Note: the PDK is modified. The flow below ran on IHP SG13G2 with a modified .lib file, in which the cells' delays, pin capacitances and power were randomly rescaled. The results are therefore not those of the original IHP SG13G2. The other PDK files (.lef, .gds, wire RC) are unchanged.

File: src/rtl/tdm_demux_1_8.sv
// 1:8 TDM demultiplexer: collects an 8-slot frame framed by in_sync and presents it on y0..y7.
// Optional frame counter output frame_cnt is enabled by defining TDM_DEMUX_FRAME_CNT_EN.
//
// state | meaning
// HUNT  | waiting for a synced word to start a frame
// RUN   | inside a frame, r_slot is the next slot to fill
module tdm_demux_1_8 #(
    parameter int WIDTH = 3
) (
    input  logic             clk,
    input  logic             rst_n,
    input  logic             in_valid,
    input  logic             in_sync,
    input  logic [WIDTH-1:0] d,
    output logic [WIDTH-1:0] y0,
    output logic [WIDTH-1:0] y1,
    output logic [WIDTH-1:0] y2,
    output logic [WIDTH-1:0] y3,
    output logic [WIDTH-1:0] y4,
    output logic [WIDTH-1:0] y5,
    output logic [WIDTH-1:0] y6,
    output logic [WIDTH-1:0] y7,
    output logic             frame_valid,
    output logic [2:0]       slot,
    output logic             sync_err
`ifdef TDM_DEMUX_FRAME_CNT_EN
    ,
    output logic [7:0]       frame_cnt
`endif
);

    typedef enum logic {
        HUNT = 1'b0,
        RUN  = 1'b1
    } state_t;

    state_t           r_state;
    logic [2:0]       r_slot;
    logic [WIDTH-1:0] r_shadow [0:6];
    logic [WIDTH-1:0] r_y      [0:7];
    logic             r_frame_valid;
    logic             r_sync_err;
`ifdef TDM_DEMUX_FRAME_CNT_EN
    logic [7:0]       r_frame_cnt;
`endif

    always_ff @(posedge clk or negedge rst_n) begin
        if (!rst_n) begin
            r_state       <= HUNT;
            r_slot        <= 3'd0;
            r_frame_valid <= 1'b0;
            r_sync_err    <= 1'b0;
            for (int i = 0; i < 7; i++) r_shadow[i] <= '0;
            for (int i = 0; i < 8; i++) r_y[i] <= '0;
`ifdef TDM_DEMUX_FRAME_CNT_EN
            r_frame_cnt   <= 8'd0;
`endif
        end else begin
            r_frame_valid <= 1'b0;
            r_sync_err    <= 1'b0;
            if (in_valid) begin
                case (r_state)
                    HUNT: begin
                        if (in_sync) begin
                            r_shadow[0] <= d;
                            r_slot      <= 3'd1;
                            r_state     <= RUN;
                        end
                    end
                    RUN: begin
                        if (in_sync) begin
                            // a sync anywhere but slot 0 aborts the partial frame
                            if (r_slot != 3'd0) r_sync_err <= 1'b1;
                            r_shadow[0] <= d;
                            r_slot      <= 3'd1;
                        end else if (r_slot == 3'd0) begin
                            r_sync_err <= 1'b1;
                            r_state    <= HUNT;
                        end else if (r_slot == 3'd7) begin
                            for (int i = 0; i < 7; i++) r_y[i] <= r_shadow[i];
                            r_y[7]        <= d;
                            r_frame_valid <= 1'b1;
                            r_slot        <= 3'd0;
`ifdef TDM_DEMUX_FRAME_CNT_EN
                            r_frame_cnt   <= r_frame_cnt + 8'd1;
`endif
                        end else begin
                            for (int i = 1; i < 7; i++) begin
                                if (r_slot == 3'(i)) r_shadow[i] <= d;
                            end
                            r_slot <= r_slot + 3'd1;
                        end
                    end
                    default: r_state <= HUNT;
                endcase
            end
        end
    end

    assign y0          = r_y[0];
    assign y1          = r_y[1];
    assign y2          = r_y[2];
    assign y3          = r_y[3];
    assign y4          = r_y[4];
    assign y5          = r_y[5];
    assign y6          = r_y[6];
    assign y7          = r_y[7];
    assign frame_valid = r_frame_valid;
    assign sync_err    = r_sync_err;
    assign slot        = r_slot;
`ifdef TDM_DEMUX_FRAME_CNT_EN
    assign frame_cnt   = r_frame_cnt;
`endif

endmodule

File: config.mk
export PLATFORM = ihp-sg13g2
export DESIGN_NAME = tdm_demux_1_8
export DESIGN_NICKNAME = d
export VERILOG_FILES = /design/src/rtl/tdm_demux_1_8.sv
export SDC_FILE = /design/constraint.sdc
export NUM_CORES = 1
export LEC_CHECK = 0
export BUFFER_PORTS_ARGS = -buffer_cell sg13g2_buf_1
export CAP_MARGIN = 20
export CORE_ASPECT_RATIO = 1.75
export CORE_UTILIZATION = 30
export DETAILED_ROUTE_END_ITERATION = 6
export HOLD_SLACK_MARGIN = 0.06
export LIB_FILES = /design/modified/sg13g2_stdcell_typ_1p20V_25C.lib
export SYNTH_ARGS = -nofsm -noshare
export SYNTH_HDL_FRONTEND = slang
export SYNTH_SLANG_ARGS = --single-unit
File: constraint.sdc
create_clock -name clk -period 2.45 [get_ports clk]
set_clock_uncertainty 0.05 [all_clocks]
set_input_delay 0.245 -clock clk [delete_from_list [all_inputs] [get_ports clk]]
set_output_delay 0.245 -clock clk [all_outputs]
set_load 0.005 [all_outputs]
File: ihp-sg13g2_excerpts/config.mk
# From ihp-sg13g2/config.mk (excerpt)
# The design's config.mk overrides what is set with ?=.
export DONT_USE_CELLS += \
sg13g2_lgcp_1 \
sg13g2_sighold \
sg13g2_slgcp_1 \
sg13g2_dfrbp_2
export IO_PLACER_V ?= Metal2
export IO_PLACER_H ?= Metal3
export MIN_ROUTING_LAYER    ?= Metal2
export MAX_ROUTING_LAYER    ?= Metal5
File: ihp-sg13g2_excerpts/tech.lef
# From ihp-sg13g2/lef/sg13g2_tech.lef (excerpt)
LAYER Metal2
  TYPE ROUTING ;
  DIRECTION VERTICAL ;
  PITCH 0.48 ;
  WIDTH 0.20 ;
END Metal2
LAYER Metal3
  TYPE ROUTING ;
  DIRECTION HORIZONTAL ;
  PITCH 0.42 ;
  WIDTH 0.20 ;
END Metal3
LAYER Metal4
  TYPE ROUTING ;
  DIRECTION VERTICAL ;
  PITCH 0.48 ;
  WIDTH 0.20 ;
END Metal4
LAYER Metal5
  TYPE ROUTING ;
  DIRECTION HORIZONTAL ;
  PITCH 0.42 ;
  WIDTH 0.20 ;
END Metal5
# From ihp-sg13g2/lef/sg13g2_stdcell.lef (excerpt)
SITE CoreSite
  CLASS CORE ;
  SIZE 0.48 BY 3.78 ;
END CoreSite
File: ihp-sg13g2_excerpts/setRC.tcl
# From ihp-sg13g2/setRC.tcl (excerpt)
# Resistance in kohm and capacitance in pF, per um of wire. Final timing uses extracted values instead.
set_layer_rc -layer Metal2 -resistance 2.53519E-03 -capacitance 1.69121E-04
set_layer_rc -layer Metal3 -resistance 1.54329E-03 -capacitance 1.82832E-04
set_layer_rc -layer Metal4 -resistance 6.31424E-04 -capacitance 1.66454E-04
set_layer_rc -layer Metal5 -resistance 6.84051E-04 -capacitance 8.57431E-05
set_wire_rc -signal -resistance 2.07259E-03 -capacitance 1.73072E-04
set_wire_rc -clock -resistance 2.48603E-03 -capacitance 1.44812E-04
File: ihp-sg13g2_excerpts/modified/cells.lib
/* Modified .lib (not the original IHP SG13G2 values) */
/* An excerpt, not the whole library; the values are the modified ones that the flow read. Cells:
   for some kinds of gate, the type with the most total area after synthesis of run 1. It also
   covers part of the worst setup path after synthesis of run 1. Some of that path's arcs have their
   delay table, with only the index points near the path's slews and loads. Of an arc's conditions,
   only those that set its delay on the path are kept. Further tables are examples, with their first
   few index points only. Other cells, attributes and tables are omitted. */
/* /design/modified/sg13g2_stdcell_typ_1p20V_25C.lib (modified) */
library (sg13g2_stdcell_typ_1p20V_25C) {
  delay_model : table_lookup;
  capacitive_load_unit (1,pf);
  leakage_power_unit : "1pW";
  time_unit : "1ns";
  voltage_unit : "1V";
  nom_voltage : 1.2;
  power_lut_template (POWER_7x7ds1) {
    variable_1 : input_transition_time;
    variable_2 : total_output_net_capacitance;
  }
  lu_table_template (TIMING_DELAY_7x7ds1) {
    variable_1 : input_net_transition;
    variable_2 : total_output_net_capacitance;
  }
  power_lut_template (passive_POWER_7x1ds1) {
    variable_1 : input_transition_time;
  }
  cell (sg13g2_a21oi_1) {
    area : 9.072;
    cell_leakage_power : 56.0937;
    pin (Y) {
      direction : "output";
      function : "!((A1*A2)+B1)";
      timing () {
        related_pin : "A1";
        timing_sense : negative_unate;
        timing_type : combinational;
        cell_rise (TIMING_DELAY_7x7ds1) {
          index_1 ("0.0186, 0.0966");
          index_2 ("0.001, 0.0234, 0.039");
          values ( \
            "0.0609833, 0.232314, 0.349357", \
            "0.0944421, 0.274511, 0.392105" \
          );
        }
      }
    }
    pin (A1) {
      direction : "input";
      capacitance : 0.00334545;
    }
    pin (A2) {
      direction : "input";
      capacitance : 0.00338493;
    }
    pin (B1) {
      direction : "input";
      capacitance : 0.0031949;
    }
  }
  cell (sg13g2_and3_1) {
    area : 12.7008;
    cell_leakage_power : 90.9304;
    pin (X) {
      direction : "output";
      function : "(A*B*C)";
      timing () {
        related_pin : "A";
        timing_sense : positive_unate;
        timing_type : combinational;
        cell_rise (TIMING_DELAY_7x7ds1) {
          index_1 ("0.0186, 0.0966, 0.174");
          index_2 ("0.001, 0.0234, 0.039");
          values ( \
            "0.0863044, 0.158888, 0.201092", \
            "0.116832, 0.189905, 0.232386", \
            "0.139055, 0.213602, 0.256104" \
          );
        }
      }
    }
    pin (A) {
      direction : "input";
      capacitance : 0.00235822;
    }
    pin (B) {
      direction : "input";
      capacitance : 0.0023384;
    }
    pin (C) {
      direction : "input";
      capacitance : 0.00234591;
    }
  }
  cell (sg13g2_buf_4) {
    area : 14.5152;
    pin (X) {
      direction : "output";
      function : "A";
      timing () {
        related_pin : "A";
        timing_sense : positive_unate;
        timing_type : combinational;
        cell_fall (TIMING_DELAY_7x7ds1) {
          index_1 ("0.0186, 0.0966");
          index_2 ("0.001, 0.0936");
          values ( \
            "0.0593224, 0.120314", \
            "0.0948528, 0.156802" \
          );
        }
      }
    }
    pin (A) {
      direction : "input";
      capacitance : 0.00373917;
    }
  }
  cell (sg13g2_buf_8) {
    area : 23.5872;
    cell_leakage_power : 450.249;
    pin (X) {
      direction : "output";
      function : "A";
      timing () {
        related_pin : "A";
        timing_sense : positive_unate;
        timing_type : combinational;
        cell_rise (TIMING_DELAY_7x7ds1) {
          index_1 ("0.3294, 0.6408");
          index_2 ("0.001, 0.1872");
          values ( \
            "0.146152, 0.222573", \
            "0.19274, 0.278239" \
          );
        }
      }
      internal_power () {
        related_pin : "A";
        rise_power (POWER_7x7ds1) {
          index_1 ("0.0186, 0.0966");
          index_2 ("0.001, 0.1872");
          values ( \
            "0.0350607, 0.0390706", \
            "0.03437, 0.0371447" \
          );
        }
      }
    }
    pin (A) {
      direction : "input";
      capacitance : 0.00865144;
    }
  }
  cell (sg13g2_dfrbpq_1) {
    area : 48.9888;
    cell_leakage_power : 352.256;
    pin (Q) {
      direction : "output";
      function : "IQ";
      timing () {
        related_pin : "CLK";
        timing_sense : non_unate;
        timing_type : rising_edge;
        cell_rise (TIMING_DELAY_7x7ds1) {
          index_1 ("0.0186, 0.0966, 0.174");
          index_2 ("0.001, 0.0234");
          values ( \
            "0.162564, 0.230418", \
            "0.201638, 0.27009", \
            "0.228334, 0.29666" \
          );
        }
      }
    }
    pin (CLK) {
      direction : "input";
      capacitance : 0.00362828;
      internal_power () {
        rise_power (passive_POWER_7x1ds1) {
          index_1 ("0.0186, 0.0966, 0.174");
          values ( \
            "0.0149132, 0.0143917, 0.0144273" \
          );
        }
      }
    }
    pin (D) {
      direction : "input";
      capacitance : 0.0018597;
    }
    pin (RESET_B) {
      direction : "input";
      capacitance : 0.00666352;
    }
    ff (IQ,IQN) {
      clear : "RESET_B'";
      clocked_on : "CLK";
      next_state : "D";
    }
  }
  cell (sg13g2_inv_1) {
    area : 5.4432;
    cell_leakage_power : 59.223;
    pin (Y) {
      direction : "output";
      function : "!(A)";
      timing () {
        related_pin : "A";
        timing_sense : negative_unate;
        timing_type : combinational;
        cell_rise (TIMING_DELAY_7x7ds1) {
          index_1 ("0.0186, 0.0966");
          index_2 ("0.001, 0.0234");
          values ( \
            "0.0168631, 0.0696155", \
            "0.0326634, 0.104451" \
          );
        }
      }
    }
    pin (A) {
      direction : "input";
      capacitance : 0.00378503;
    }
  }
  cell (sg13g2_mux2_1) {
    area : 18.144;
    cell_leakage_power : 133.023;
    pin (X) {
      direction : "output";
      function : "(!S*A0)+(S*A1)";
      timing () {
        related_pin : "S";
        timing_sense : negative_unate;
        timing_type : combinational;
        when : "(A0 * !A1)";
        cell_fall (TIMING_DELAY_7x7ds1) {
          index_1 ("0.0186, 0.0966");
          index_2 ("0.001, 0.0234");
          values ( \
            "0.176031, 0.259949", \
            "0.21843, 0.302256" \
          );
        }
      }
      internal_power () {
        related_pin : "S";
        rise_power (POWER_7x7ds1) {
          index_1 ("0.0186, 0.0966");
          index_2 ("0.001, 0.0234");
          values ( \
            "0.00753372, 0.00784962", \
            "0.00745791, 0.00775779" \
          );
        }
      }
    }
    pin (A0) {
      direction : "input";
      capacitance : 0.00300299;
    }
    pin (A1) {
      direction : "input";
      capacitance : 0.00311538;
    }
    pin (S) {
      direction : "input";
      capacitance : 0.00545433;
    }
  }
  cell (sg13g2_nand2_1) {
    area : 7.2576;
    cell_leakage_power : 53.6221;
    pin (Y) {
      direction : "output";
      function : "!(A*B)";
    }
    pin (A) {
      direction : "input";
      capacitance : 0.00378057;
    }
    pin (B) {
      direction : "input";
      capacitance : 0.00390134;
    }
  }
  cell (sg13g2_nand3b_1) {
    area : 12.7008;
    pin (Y) {
      direction : "output";
      function : "!(!A_N*B*C)";
      timing () {
        related_pin : "A_N";
        timing_sense : positive_unate;
        timing_type : combinational;
        cell_fall (TIMING_DELAY_7x7ds1) {
          index_1 ("0.0186, 0.0966");
          index_2 ("0.001, 0.0234");
          values ( \
            "0.0677718, 0.190511", \
            "0.095861, 0.218617" \
          );
        }
      }
    }
    pin (A_N) {
      direction : "input";
      capacitance : 0.00291155;
    }
    pin (B) {
      direction : "input";
      capacitance : 0.00389475;
    }
    pin (C) {
      direction : "input";
      capacitance : 0.00391669;
    }
  }
  cell (sg13g2_nor3_1) {
    area : 9.072;
    cell_leakage_power : 55.1488;
    pin (Y) {
      direction : "output";
      function : "!(A+B+C)";
    }
    pin (A) {
      direction : "input";
      capacitance : 0.00358307;
    }
    pin (B) {
      direction : "input";
      capacitance : 0.00359649;
    }
    pin (C) {
      direction : "input";
      capacitance : 0.00344952;
    }
  }
  cell (sg13g2_nor3_2) {
    area : 16.3296;
    pin (Y) {
      direction : "output";
      function : "!(A+B+C)";
      timing () {
        related_pin : "C";
        timing_sense : negative_unate;
        timing_type : combinational;
        cell_rise (TIMING_DELAY_7x7ds1) {
          index_1 ("0.0186, 0.0966, 0.174");
          index_2 ("0.001, 0.0468, 0.078");
          values ( \
            "0.0611132, 0.334654, 0.515802", \
            "0.0917762, 0.373347, 0.555441", \
            "0.110604, 0.413751, 0.59577" \
          );
        }
      }
    }
    pin (A) {
      direction : "input";
      capacitance : 0.00685403;
    }
    pin (B) {
      direction : "input";
      capacitance : 0.00684464;
    }
    pin (C) {
      direction : "input";
      capacitance : 0.0066305;
    }
  }
  cell (sg13g2_o21ai_1) {
    area : 9.072;
    cell_leakage_power : 102.578;
    pin (Y) {
      direction : "output";
      function : "!((A1+A2)*B1)";
      timing () {
        related_pin : "A1";
        timing_sense : negative_unate;
        timing_type : combinational;
        cell_rise (TIMING_DELAY_7x7ds1) {
          index_1 ("0.0186, 0.0966");
          index_2 ("0.001, 0.0234, 0.039");
          values ( \
            "0.0574837, 0.192319, 0.284646", \
            "0.0819995, 0.220188, 0.312758" \
          );
        }
      }
    }
    pin (A1) {
      direction : "input";
      capacitance : 0.0032704;
    }
    pin (A2) {
      direction : "input";
      capacitance : 0.00324038;
    }
    pin (B1) {
      direction : "input";
      capacitance : 0.00311334;
    }
  }
  cell (sg13g2_or3_1) {
    area : 12.7008;
    cell_leakage_power : 69.4961;
    pin (X) {
      direction : "output";
      function : "(A+B+C)";
      timing () {
        related_pin : "A";
        timing_sense : positive_unate;
        timing_type : combinational;
        cell_rise (TIMING_DELAY_7x7ds1) {
          index_1 ("0.0186, 0.0966");
          index_2 ("0.001, 0.0234");
          values ( \
            "0.0787588, 0.16128", \
            "0.128639, 0.211642" \
          );
        }
      }
    }
    pin (A) {
      direction : "input";
      capacitance : 0.0031909;
    }
    pin (B) {
      direction : "input";
      capacitance : 0.00310898;
    }
    pin (C) {
      direction : "input";
      capacitance : 0.00295579;
    }
  }
  cell (sg13g2_xnor2_1) {
    area : 14.5152;
    cell_leakage_power : 202.558;
    pin (Y) {
      direction : "output";
      function : "!(A^B)";
      timing () {
        related_pin : "A";
        timing_sense : non_unate;
        timing_type : combinational;
        cell_rise (TIMING_DELAY_7x7ds1) {
          index_1 ("0.0186, 0.0966");
          index_2 ("0.001, 0.0234, 0.039");
          values ( \
            "0.0576599, 0.1976, 0.292928", \
            "0.0868541, 0.231698, 0.327412" \
          );
        }
      }
    }
    pin (A) {
      direction : "input";
      capacitance : 0.0059591;
    }
    pin (B) {
      direction : "input";
      capacitance : 0.00539361;
    }
  }
}
# results with the modified .lib
; ---- The excerpt's cells in the synthesized netlist of run 1
[synth_cell_usage]
columns = lib_cell, count, total_area_um2
row1 = dfrbpq_1, 51, 2498.4
row2 = mux2_1, 45, 816.5
row3 = buf_8, 3, 70.8
row4 = nor3_1, 7, 63.5
row5 = o21ai_1, 4, 36.3
row6 = buf_4, 2, 29.0
row7 = nand2_1, 4, 29.0
row8 = a21oi_1, 2, 18.1
row9 = inv_1, 3, 16.3
row10 = nor3_2, 1, 16.3
row11 = xnor2_1, 1, 14.5
row12 = and3_1, 1, 12.7
row13 = nand3b_1, 1, 12.7
row14 = or3_1, 1, 12.7
row15 = other types (5), 8, 72.6
row16 = total, 134, 3719.5

; ---- Slew, load and delay along the worst setup path after synthesis of run 1
; Ideal clock, no wire load.
[synth_launch]
path_type = input port to flip-flop
input_arrival_ns = 0.2450
[synth_arcs]
columns = lib_cell, arc, edges, input_slew_ns, load_pF, arc_delay_ns, t_out_ns
row1 = nand3b_1, A_N to Y, fall to fall, 0.0000, 0.0036, 0.0752, 0.3202
row2 = buf_4, A to X, fall to fall, 0.0550, 0.0307, 0.0956, 0.4158
row3 = nor3_2, C to Y, fall to rise, 0.0370, 0.0451, 0.3336, 0.7494
row4 = buf_8, A to X, rise to rise, 0.4114, 0.0550, 0.1813, 0.9307
row5 = mux2_1, S to X, rise to fall, 0.0529, 0.0019, 0.1979, 1.1286
[synth_path_end]
arrival_time_ns = 1.1286
required_ns = 2.2697
path_slack_ns = 1.1410

# results with the modified .lib
==> impl_results.md, run 1 <==
- Status: finished clean
- Setup TNS Final: 0 ns
- Initial core utilization: 31.0%
- Final cell count without fillers: 192
- Global route overflow: 0
- Layout cell share with drive strength beyond 1: 7.81%
- Mapped Area: 0.00372 mm2
- Critical Path RT: 2.44 ns
- Placed insts: 178
- Antenna Nets Post-Route: 0
- RSZ-0062 raised after global routing: false
- Worst Hold Class: input port to register
- Syn. warnings: 1
- Final setup margin: 0.715 ns
- Fmax achieved: 576 MHz
- Vias in the first global route: 1,272
- Area grow syn2layout: 14.5%
- Distinct cell type count after synthesis: 19
- Post-DP HPWL: 4630 um
- Final instance area: 0.00426 mm2
- Most common cell after layout, fill and taps aside: dfrbpq_1
- Post-cts sizing count: 0
- DIE WIDTH: 119 um
- Dpl cell area: 0.00398 mm2
- Setup Fix Bufs, Post-CTS: 0
- CP endpoint kind: register
- Filler cells: 742
- Max Cap Violations: 0
- Number of flip-flops in the largest register: 21
- Worst setup path start: r_state
- Final Hold Fails: 0
- Cell family with most CP delay: simple AND/OR/NAND/NOR gates
- PwrDens: 692 mW/mm2
- Initial antenna violation count: 0
- Leak: 375 nW
- Largest net degree at the start of global routing: 9
- # hold bufs at CTS: 0
- Place WS: 0.614 ns
- RePlAce Congestion: 0.465
- Min cycle time layout: 1.74 ns
- DR DRC count: 0
- Num rows: 38
- Clock sinks: 51
- Max-fanout violation count: 0
- Hold Slack: 0.278 ns
- IO buf count: 35
- Worst skew pair latency: 0.17 ns
- First-pass GRT wire length: 9060 um
- # diodes: 0
- Final Cycle Share: 70.8%
- Sequential fraction of the synthesis area: 67.2%
- Relative slew margins: 78.3%
- Clk buf depth: 2
- Area of the core: 0.0120 mm2
- Critical path, cell by cell: nand3b_1 > nor3_2 > buf_1 > mux2_1
- Worst Hold Launch: in_valid
- Crit path arrival time: 1.73 ns
- Routed length per placed instance: 30.3 um
- Cells after synthesis: 134
- H-tree depth: 3
- Via-to-Cell Ratio: 5.99
- Total number of vias: 1,150
- Gr usage total: 3.99%
- Slowest Stage Delay on Critical Path: 0.43 ns
- Nets: 196
- Synthesized area per cell: 27.8 um2
- VDD IR-drop max: 0.00248 V
- Critical Path Start Type: register
- Commonest cells after routing, fill and taps aside: dfrbpq_1, buf_1, mux2_1
- Critical-path maximum fanout: 8
- Die area: 0.0217 mm2
- Setup violations, final: 0
- Ports: 36
- Routed wire length: 5820 um
- DRT iter0 DRCs: 69
- Register with the most flip-flops: r_shadow
- Clk pin slew, worst setup/hold paths: 0.03 ns
- First-pass iteration count of the detailed router: 4
- Syn_nets: 141
- CP max stage cell: nor3_2
- CTS Buf Count: 9
- R2r startpoint: r_state
- Tapcell count: 0
- Buf/Inv on CP: 1
- Die Y-Extent: 182 um
- Max Slew Vio Count: 0
- Worst Path Class, Setup: register to register
- CTS root buf: buf_8
- CTS tree: built
- Number of synthesized register bits: 51
- Least-Margin Pin Slew: 0.545 ns
[logic make-up after synthesis]
group           after synthesis  share of synthesized area (%)
compound gates                6                           1.46
buf+inv                       8                           3.12
flops                        51                           67.2
xor+xnor                      1                          0.390
simple gates                 23                           5.90
mux                          45                           22.0
[metal layers]
| layer | vias to the layer above | wire (um) | track usage, % |
|---|---|---|---|
| Metal1 | 633 | - | - |
| Metal2 | 506 | 3530 | 11.7 |
| Metal3 | 11 | 2220 | 5.03 |
| Metal4 | 0 | 67 | 0 |
| Metal5 | - | 0 | 0 |
[where the power goes]
part / internal (mW) / switching (mW) / total [mW]
registers: 2.00 / 0.102 / 2.10
clock network: 0.327 / 0.223 / 0.550
logic: 0.163 / 0.137 / 0.300
total: 2.49 / 0.462 / 2.95
[final cells by class]
| class | instances | area, um2 | area share (%) |
|---|---|---|---|
| Sequential cell | 51 | 2500 | 58.6 |
| Multi-Input combinational cell | 75 | 1100 | 25.9 |
| Timing Repair Buffer | 49 | 356 | 8.35 |
| Clock buffer | 14 | 285 | 6.69 |
| Inverter | 3 | 16.3 | 0.383 |
[path summary, 6_finish.rpt]
check / endpoint / slack [ns] / depth (start not counted)
max: y4[0] / 0.71 / 4
min: slot[0] / 0.28 / 3
max reg2reg: y4[0] / 0.71 / 4
min reg2reg: y3[2] / 0.30 / 1
max in group asynchronous: r_shadow[8] / 1.37 / 3
min in group asynchronous: r_shadow[15] / 0.38 / 1
[synth_stat cells]
cell type	n	share of area, %
and3_1	1	0.34
a21oi_1	2	0.49
nand2b_1	2	0.49
nor2b_1	1	0.24
nor3_1	7	1.7
or3_1	1	0.34
buf_4	2	0.78
mux2_1	45	22
nand3b_1	1	0.34
buf_8	3	1.9
inv_1	3	0.44
nor4_1	2	0.59
nor3_2	1	0.44
nand2_1	4	0.78
xnor2_1	1	0.39
or2_1	1	0.24
dfrbpq_1	51	67
o21ai_1	4	0.98
nor2_1	2	0.39
[worst register-to-register path, stage delays in order (launching register included)]
cell and delay (ns):
dfrbpq_1 0.26, nand3b_1 0.29, nor3_2 0.43, buf_1 0.30
mux2_1 0.28
[metrics by stage]
stage / utilization (%) / power, mW
detailed placement: 33.1 / 2.43
global route: 35.5 / 3.05
global placement: 33.1 / 2.42
CTS: 35.5 / 2.97
floorplan: - / 2.30
finish: 35.5 / 2.95
Power figures use the tool's default switching activity.
==> run 2: changes to the inputs <==
==> constraint.sdc (replaced) <==
create_clock -name clk -period 1.7 [get_ports clk]
set_clock_uncertainty 0.05 [all_clocks]
set_input_delay 0.17 -clock clk [delete_from_list [all_inputs] [get_ports clk]]
set_output_delay 0.17 -clock clk [all_outputs]
set_load 0.005 [all_outputs]
# results with the modified .lib
==> run 2 against run 1 <==
Combinational power up 48%; cell count up 3.6%; utilization is 0.56 points higher; final area increased by 1.6%; via count grew 1.9%; first-iteration DRC count down 26%; clock power is 44% higher; non-clock buffer count rose by 7; routed wire length is 0.17% lower; register-to-register slack worse by 0.42 ns; critical endpoint is now y3[1]; largest cell class unchanged.
==> impl_results.md, run 2 (synthesized netlist as in run 1, its figures left out) <==
- Initial antenna violation count: 0 (unchanged)
- DR DRC count: 0 (unchanged)
- First-pass iteration count of the detailed router: 4 (unchanged)
- Critical Path Start Type: register
- Post-DP HPWL: 4630 um (about the same)
- Gr usage total: 3.99% (-0.0047 points)
- Area grow syn2layout: 16.3%
- CTS root buf: buf_8
- DRT iter0 DRCs: 51 (-26%)
- Crit path arrival time: 1.39 ns (-0.34 ns)
- Nets: 203 (+3.6%)
- Global route overflow: 0 (unchanged)
- Largest net degree at the start of global routing: 9 (unchanged)
- Area of the core: 0.0120 mm2 (unchanged)
- DIE WIDTH: 119 um (unchanged)
- Num rows: 38 (unchanged)
- # diodes: 0 (unchanged)
- Tapcell count: 0 (unchanged)
- RSZ-0062 raised after global routing: false
- Final Total Pwr: 4.25 mW (+44%)
- Metal4 WL post-DR: 96 um (+43%)
- Critical-path maximum fanout: 8 (unchanged)
- Clock sinks: 51 (unchanged)
- Register area: 0.00250 mm2 (unchanged)
- Max-fanout violation count: 0 (unchanged)
- Worst Hold Class: input port to register
- Routed wire length: 5810 um (-0.17%)
- Hold Slack: 0.236 ns (-0.0421 ns)
- CTS Buf Count: 9 (unchanged)
- Filler cells: 768 (+3.5%)
- Worst skew pair latency: 0.16 ns (about the same)
- Least-Margin Pin Slew: 0.340 ns (-0.205 ns)
- Post-cts sizing count: 0 (unchanged)
- Dpl cell area: 0.00404 mm2 (+1.7%)
- Register-to-Register Path Depth: 4 (unchanged)
- Commonest cells after routing, fill and taps aside: buf_1, dfrbpq_1, mux2_1
- Antenna Nets Post-Route: 0 (unchanged)
- CP endpoint kind: register
- Setup violations, final: 0 (unchanged)
- Fmax achieved: 713 MHz (+24%)
- H-tree depth: 3 (unchanged)
- Min cycle time layout: 1.40 ns (-0.332 ns)
- RePlAce Congestion: 0.465 (about the same)
- Hold path depth: 3 (unchanged)
- IO buf count: 35 (unchanged)
- CTS tree: built
- Most common cell after layout, fill and taps aside: buf_1
- Vias in the first global route: 1,284 (+0.94%)
- PwrDens: 983 mW/mm2 (+42%)
- Setup TNS Final: 0 ns (unchanged)
- Total number of vias: 1,172 (+1.9%)
- Ports: 36 (unchanged)
- First-pass GRT wire length: 9040 um (-0.15%)
- Multi-input gate area: 0.00110 mm2 (unchanged)
- Initial core utilization: 31.0% (unchanged)
- Die Y-Extent: 182 um (unchanged)
- Max Slew Vio Count: 0 (unchanged)
- # hold bufs at CTS: 0 (unchanged)
- Routed length on Metal3: 2200 um (-1.2%)
- Max Cap Violations: 0 (unchanged)
- Clk buf depth: 2 (unchanged)
- Leak: 370 nW (-1.3%)
- Routed Metal2 length: 3520 um (-0.34%)
- Clk pin slew, worst setup/hold paths: 0.03 ns (about the same)
- Die area: 0.0217 mm2 (unchanged)
- Relative slew margins: 86.4% (+8.2 points)
- Final Cycle Share: 82.6% (+12 points)
- Final instance area: 0.00433 mm2 (+1.6%)
- Routed length per placed instance: 29.2 um (-3.7%)
- Final Hold Fails: 0 (unchanged)
- Critical Path RT: 1.69 ns (-0.75 ns)
- Number of flip-flops in the largest register: 21 (unchanged)
- Max layer used: Metal4
- Status: finished clean
- Register with the most flip-flops: r_shadow
- Worst Path Class, Setup: register to register
- Via-to-Cell Ratio: 5.89 (-1.7%)
- Layout cell share with drive strength beyond 1: 8.04% (+0.23 points)
- Setup Fix Bufs, Post-CTS: 0 (unchanged)
- VDD IR-drop max: 0.00513 V (+110%)
[run 2: path summary, 6_finish.rpt]
| kind | from | to | slack (ns) |
|---|---|---|---|
| max | slot[2] | y3[1] | 0.30 |
| min | in_valid | slot[0] | 0.24 |
| max reg2reg | slot[2] | y3[1] | 0.30 |
| min reg2reg | y5[0] | y5[0] | 0.31 |
| max in group asynchronous | rst_n | y0[1] | 0.89 |
| min in group asynchronous | rst_n | y4[0] | 0.31 |
[run 2: through the flow]
stage | setup slack [ns] | cells | util, %
finish | 0.297 | 199 | 36.1
global placement | 0.311 | 185 | 33.7
global route | 0.205 | 199 | 36.1
floorplan | 0.407 | 134 | -
CTS | 0.294 | 199 | 36.1
detailed placement | 0.290 | 185 | 33.7
[run 2: critical path, cell delays in order (launching register included)]
cell and delay, ns:
dfrbpq_1 0.27, inv_1 0.14, nor3_2 0.27, buf_1 0.27
mux2_1 0.28
[run 2: metal layers]
metal / track usage (%) / up-vias
Metal5: 0 / -
Metal4: 0 / 0
Metal3: 5.28 / 23
Metal2: 11.3 / 503
Metal1: - / 646
[run 2: layout make-up]
cell class	count	share of cell area (%)
clock buffers	14	6.58
repair buffers	56	9.77
flip-flops and latches	51	57.7
multi-input cells	75	25.5
inverters	3	0.377
[run 2: power breakdown]
part / internal (mW) / total (mW) / switching (mW)
clock: 0.471 / 0.791 / 0.320
combinational: 0.240 / 0.444 / 0.204
sequential: 2.88 / 3.02 / 0.141
==> run 3: changes to the inputs <==
==> constraint.sdc (replaced) <==
create_clock -name clk -period 1.4 [get_ports clk]
set_clock_uncertainty 0.05 [all_clocks]
set_input_delay 0.14 -clock clk [delete_from_list [all_inputs] [get_ports clk]]
set_output_delay 0.14 -clock clk [all_outputs]
set_load 0.005 [all_outputs]
# results with the modified .lib
==> run 3 against run 2 <==
Hold slack worse by 0.050 ns; sequential share of layout area is 0.69 points lower; largest power group unchanged; clock-buffer cell count stayed put; combinational power is 27% higher; sequential cell count stayed put; sequential power is 21% higher; first-iteration DRC count is 14% higher; cell count is 2.0% higher.
==> impl_results.md, run 3 (synthesized netlist as in run 1, its figures left out) <==
- Final instance area: 0.00438 mm2 (+1.2%)
- Slowest Stage Delay on Critical Path: 0.25 ns (-0.03 ns)
- Flop2flop setup slack: 0.07 ns (-0.23 ns)
- Post-DP HPWL: 4620 um (-0.26%)
- Clk buf depth: 2 (unchanged)
- Via-to-Cell Ratio: 5.86 (-0.55%)
- Critical Path Start Type: register
- H-tree depth: 3 (unchanged)
- # diodes: 0 (unchanged)
- Die area: 0.0217 mm2 (unchanged)
- Filler cells: 772 (+0.52%)
- Most common cell after layout, fill and taps aside: buf_1
- Switching power: 0.824 mW (+24%)
- CTS Buf Count: 9 (unchanged)
- Critical Path RT: 1.39 ns (-0.30 ns)
- Clk pin slew, worst setup/hold paths: 0.03 ns (about the same)
- Num rows: 38 (unchanged)
- RSZ-0062 raised after global routing: true
- Final setup margin: 0.0683 ns (-0.228 ns)
- Nets: 207 (+2.0%)
- Worst skew pair latency: 0.17 ns (about the same)
- Routed length on Metal3: 2280 um (+4.0%)
- Relative slew margins: 89.4% (+3.0 points)
- Setup TNS Final: 0 ns (unchanged)
- Hold Slack: 0.186 ns (-0.0502 ns)
- First-pass GRT wire length: 9190 um (+1.6%)
- Dpl cell area: 0.00410 mm2 (+1.3%)
- DIE WIDTH: 119 um (unchanged)
- Max-fanout violation count: 0 (unchanged)
- Antenna Nets Post-Route: 0 (unchanged)
- Leak: 365 nW (-1.2%)
- Die Y-Extent: 182 um (unchanged)
- IO buf count: 35 (unchanged)
- Switching Share: 15.9% (+0.25 points)
- Setup violations, final: 0 (unchanged)
- Setup Fix Bufs, Post-CTS: 0 (unchanged)
- Area of the core: 0.0120 mm2 (unchanged)
- Final Total Pwr: 5.19 mW (+22%)
- Top cell by count, worst path: buf_1
- Worst Hold Class: input port to register
- Final Hold Fails: 0 (unchanged)
- Combinational Power Share: 10.9% (+0.5 points)
- CTS root buf: buf_8
- Worst Hold Launch: in_valid
- Register area: 0.00250 mm2 (unchanged)
- Clock sinks: 51 (unchanged)
- Final Cycle Share: 95.1% (+13 points)
- Vias in the first global route: 1,303 (+1.5%)
- RePlAce Congestion: 0.466 (+0.30%)
- Routed length per placed instance: 29.2 um (-0.22%)
- P_int: 4.36 mW (+22%)
- Metal4 WL post-DR: 47 um (-51%)
- DR DRC count: 0 (unchanged)
- Routed Metal2 length: 3590 um (+1.9%)
- Critical path, cell by cell: nand3b_1 > buf_1 > nor3_1 > buf_1 > mux2_1
- Global route overflow: 0 (unchanged)
- PwrDens: 1180 mW/mm2 (+21%)
- Tapcell count: 0 (unchanged)
- Fmax achieved: 751 MHz (+5.4%)
- Multi-input gate area: 0.00110 mm2 (unchanged)
- R2r startpoint: r_state
- Critical-path maximum fanout: 7 (-1)
- Seq pwr share: 70.5% (-0.5 points)
- Ports: 36 (unchanged)
- CP max stage cell: dfrbpq_1
- Crit path arrival time: 1.32 ns (-0.07 ns)
- Largest net degree at the start of global routing: 9 (unchanged)
- CP endpoint kind: register
- Register with the most flip-flops: r_shadow
- Gr usage total: 4.02% (+0.038 points)
- VDD IR-drop max: 0.00432 V (-16%)
- Worst setup path start: r_state
- Worst Path Class, Setup: register to register
- Commonest cells after routing, fill and taps aside: buf_1, dfrbpq_1, mux2_1
- Status: finished clean
- CTS tree: built
- Routed wire length: 5920 um (+1.8%)
- Area grow syn2layout: 17.8%
- Max Cap Violations: 0 (unchanged)
- Total number of vias: 1,189 (+1.5%)
- Initial core utilization: 31.0% (unchanged)
- Clk network pwr share: 18.6% (about the same)
- Number of flip-flops in the largest register: 21 (unchanged)
- Initial antenna violation count: 0 (unchanged)
- Min cycle time layout: 1.33 ns (-0.0717 ns)
- Max Slew Vio Count: 0 (unchanged)
- Placed insts: 189 (+2.2%)
- Util after Layout: 36.5% (+0.44 points)
- Layout cell share with drive strength beyond 1: 11.3% (+3.3 points)
- First-pass iteration count of the detailed router: 4 (unchanged)
- Place WS: 0.0928 ns (-0.197 ns)
- DRT iter0 DRCs: 58 (+14%)
- Final cell count without fillers: 203 (+2.0%)
- Least-Margin Pin Slew: 0.266 ns (-0.0742 ns)
## run 3: per-layer routing
metal | vias up | GRT usage (%) | share of wire [%]
Metal2 | 534 | 11.5 | 61
Metal5 | - | 0 | 0
Metal3 | 6 | 5.31 | 39
Metal4 | 0 | 0 | 0.79
Metal1 | 649 | - | -
## run 3: power groups by stage
stage | sequential [mW] | combinational (mW) | clock (mW)
final | 3.66 | 0.565 | 0.964
after detailed placement | 3.69 | 0.572 | 0
after floorplan | 3.65 | 0.370 | 0
after global routing | 3.71 | 0.636 | 1.03
after global placement | 3.69 | 0.563 | 0
after CTS | 3.67 | 0.578 | 0.984
## run 3: cell type report
type,count,share of cell area [%]
sequential,51,57.0
inverter,3,0.373
clock buffer,14,6.50
multi-input combinational,75,25.2
timing repair buffer,60,10.9
## run 3: worst paths after layout
path                                to  cells after the start
min                            slot[0]                      3
max in group asynchronous  r_shadow[1]                      2
max reg2reg                r_shadow[0]                      5
min reg2reg                      y3[2]                      1
max                        r_shadow[0]                      5
min in group asynchronous  r_shadow[6]                      1
## run 3: worst max-delay path, delay by kind of cell, from the launching register on
family,cells,cell delay [ns]
flip-flops,1,0.25
AND/OR/NAND/NOR,2,0.37
buffers and inverters,2,0.31
multiplexers,1,0.22
## run 3: what timing repair did
item,CTS,global route
gates resized for setup,0,0
hold buffers,0,0
endpoints found under the setup margin,0,5
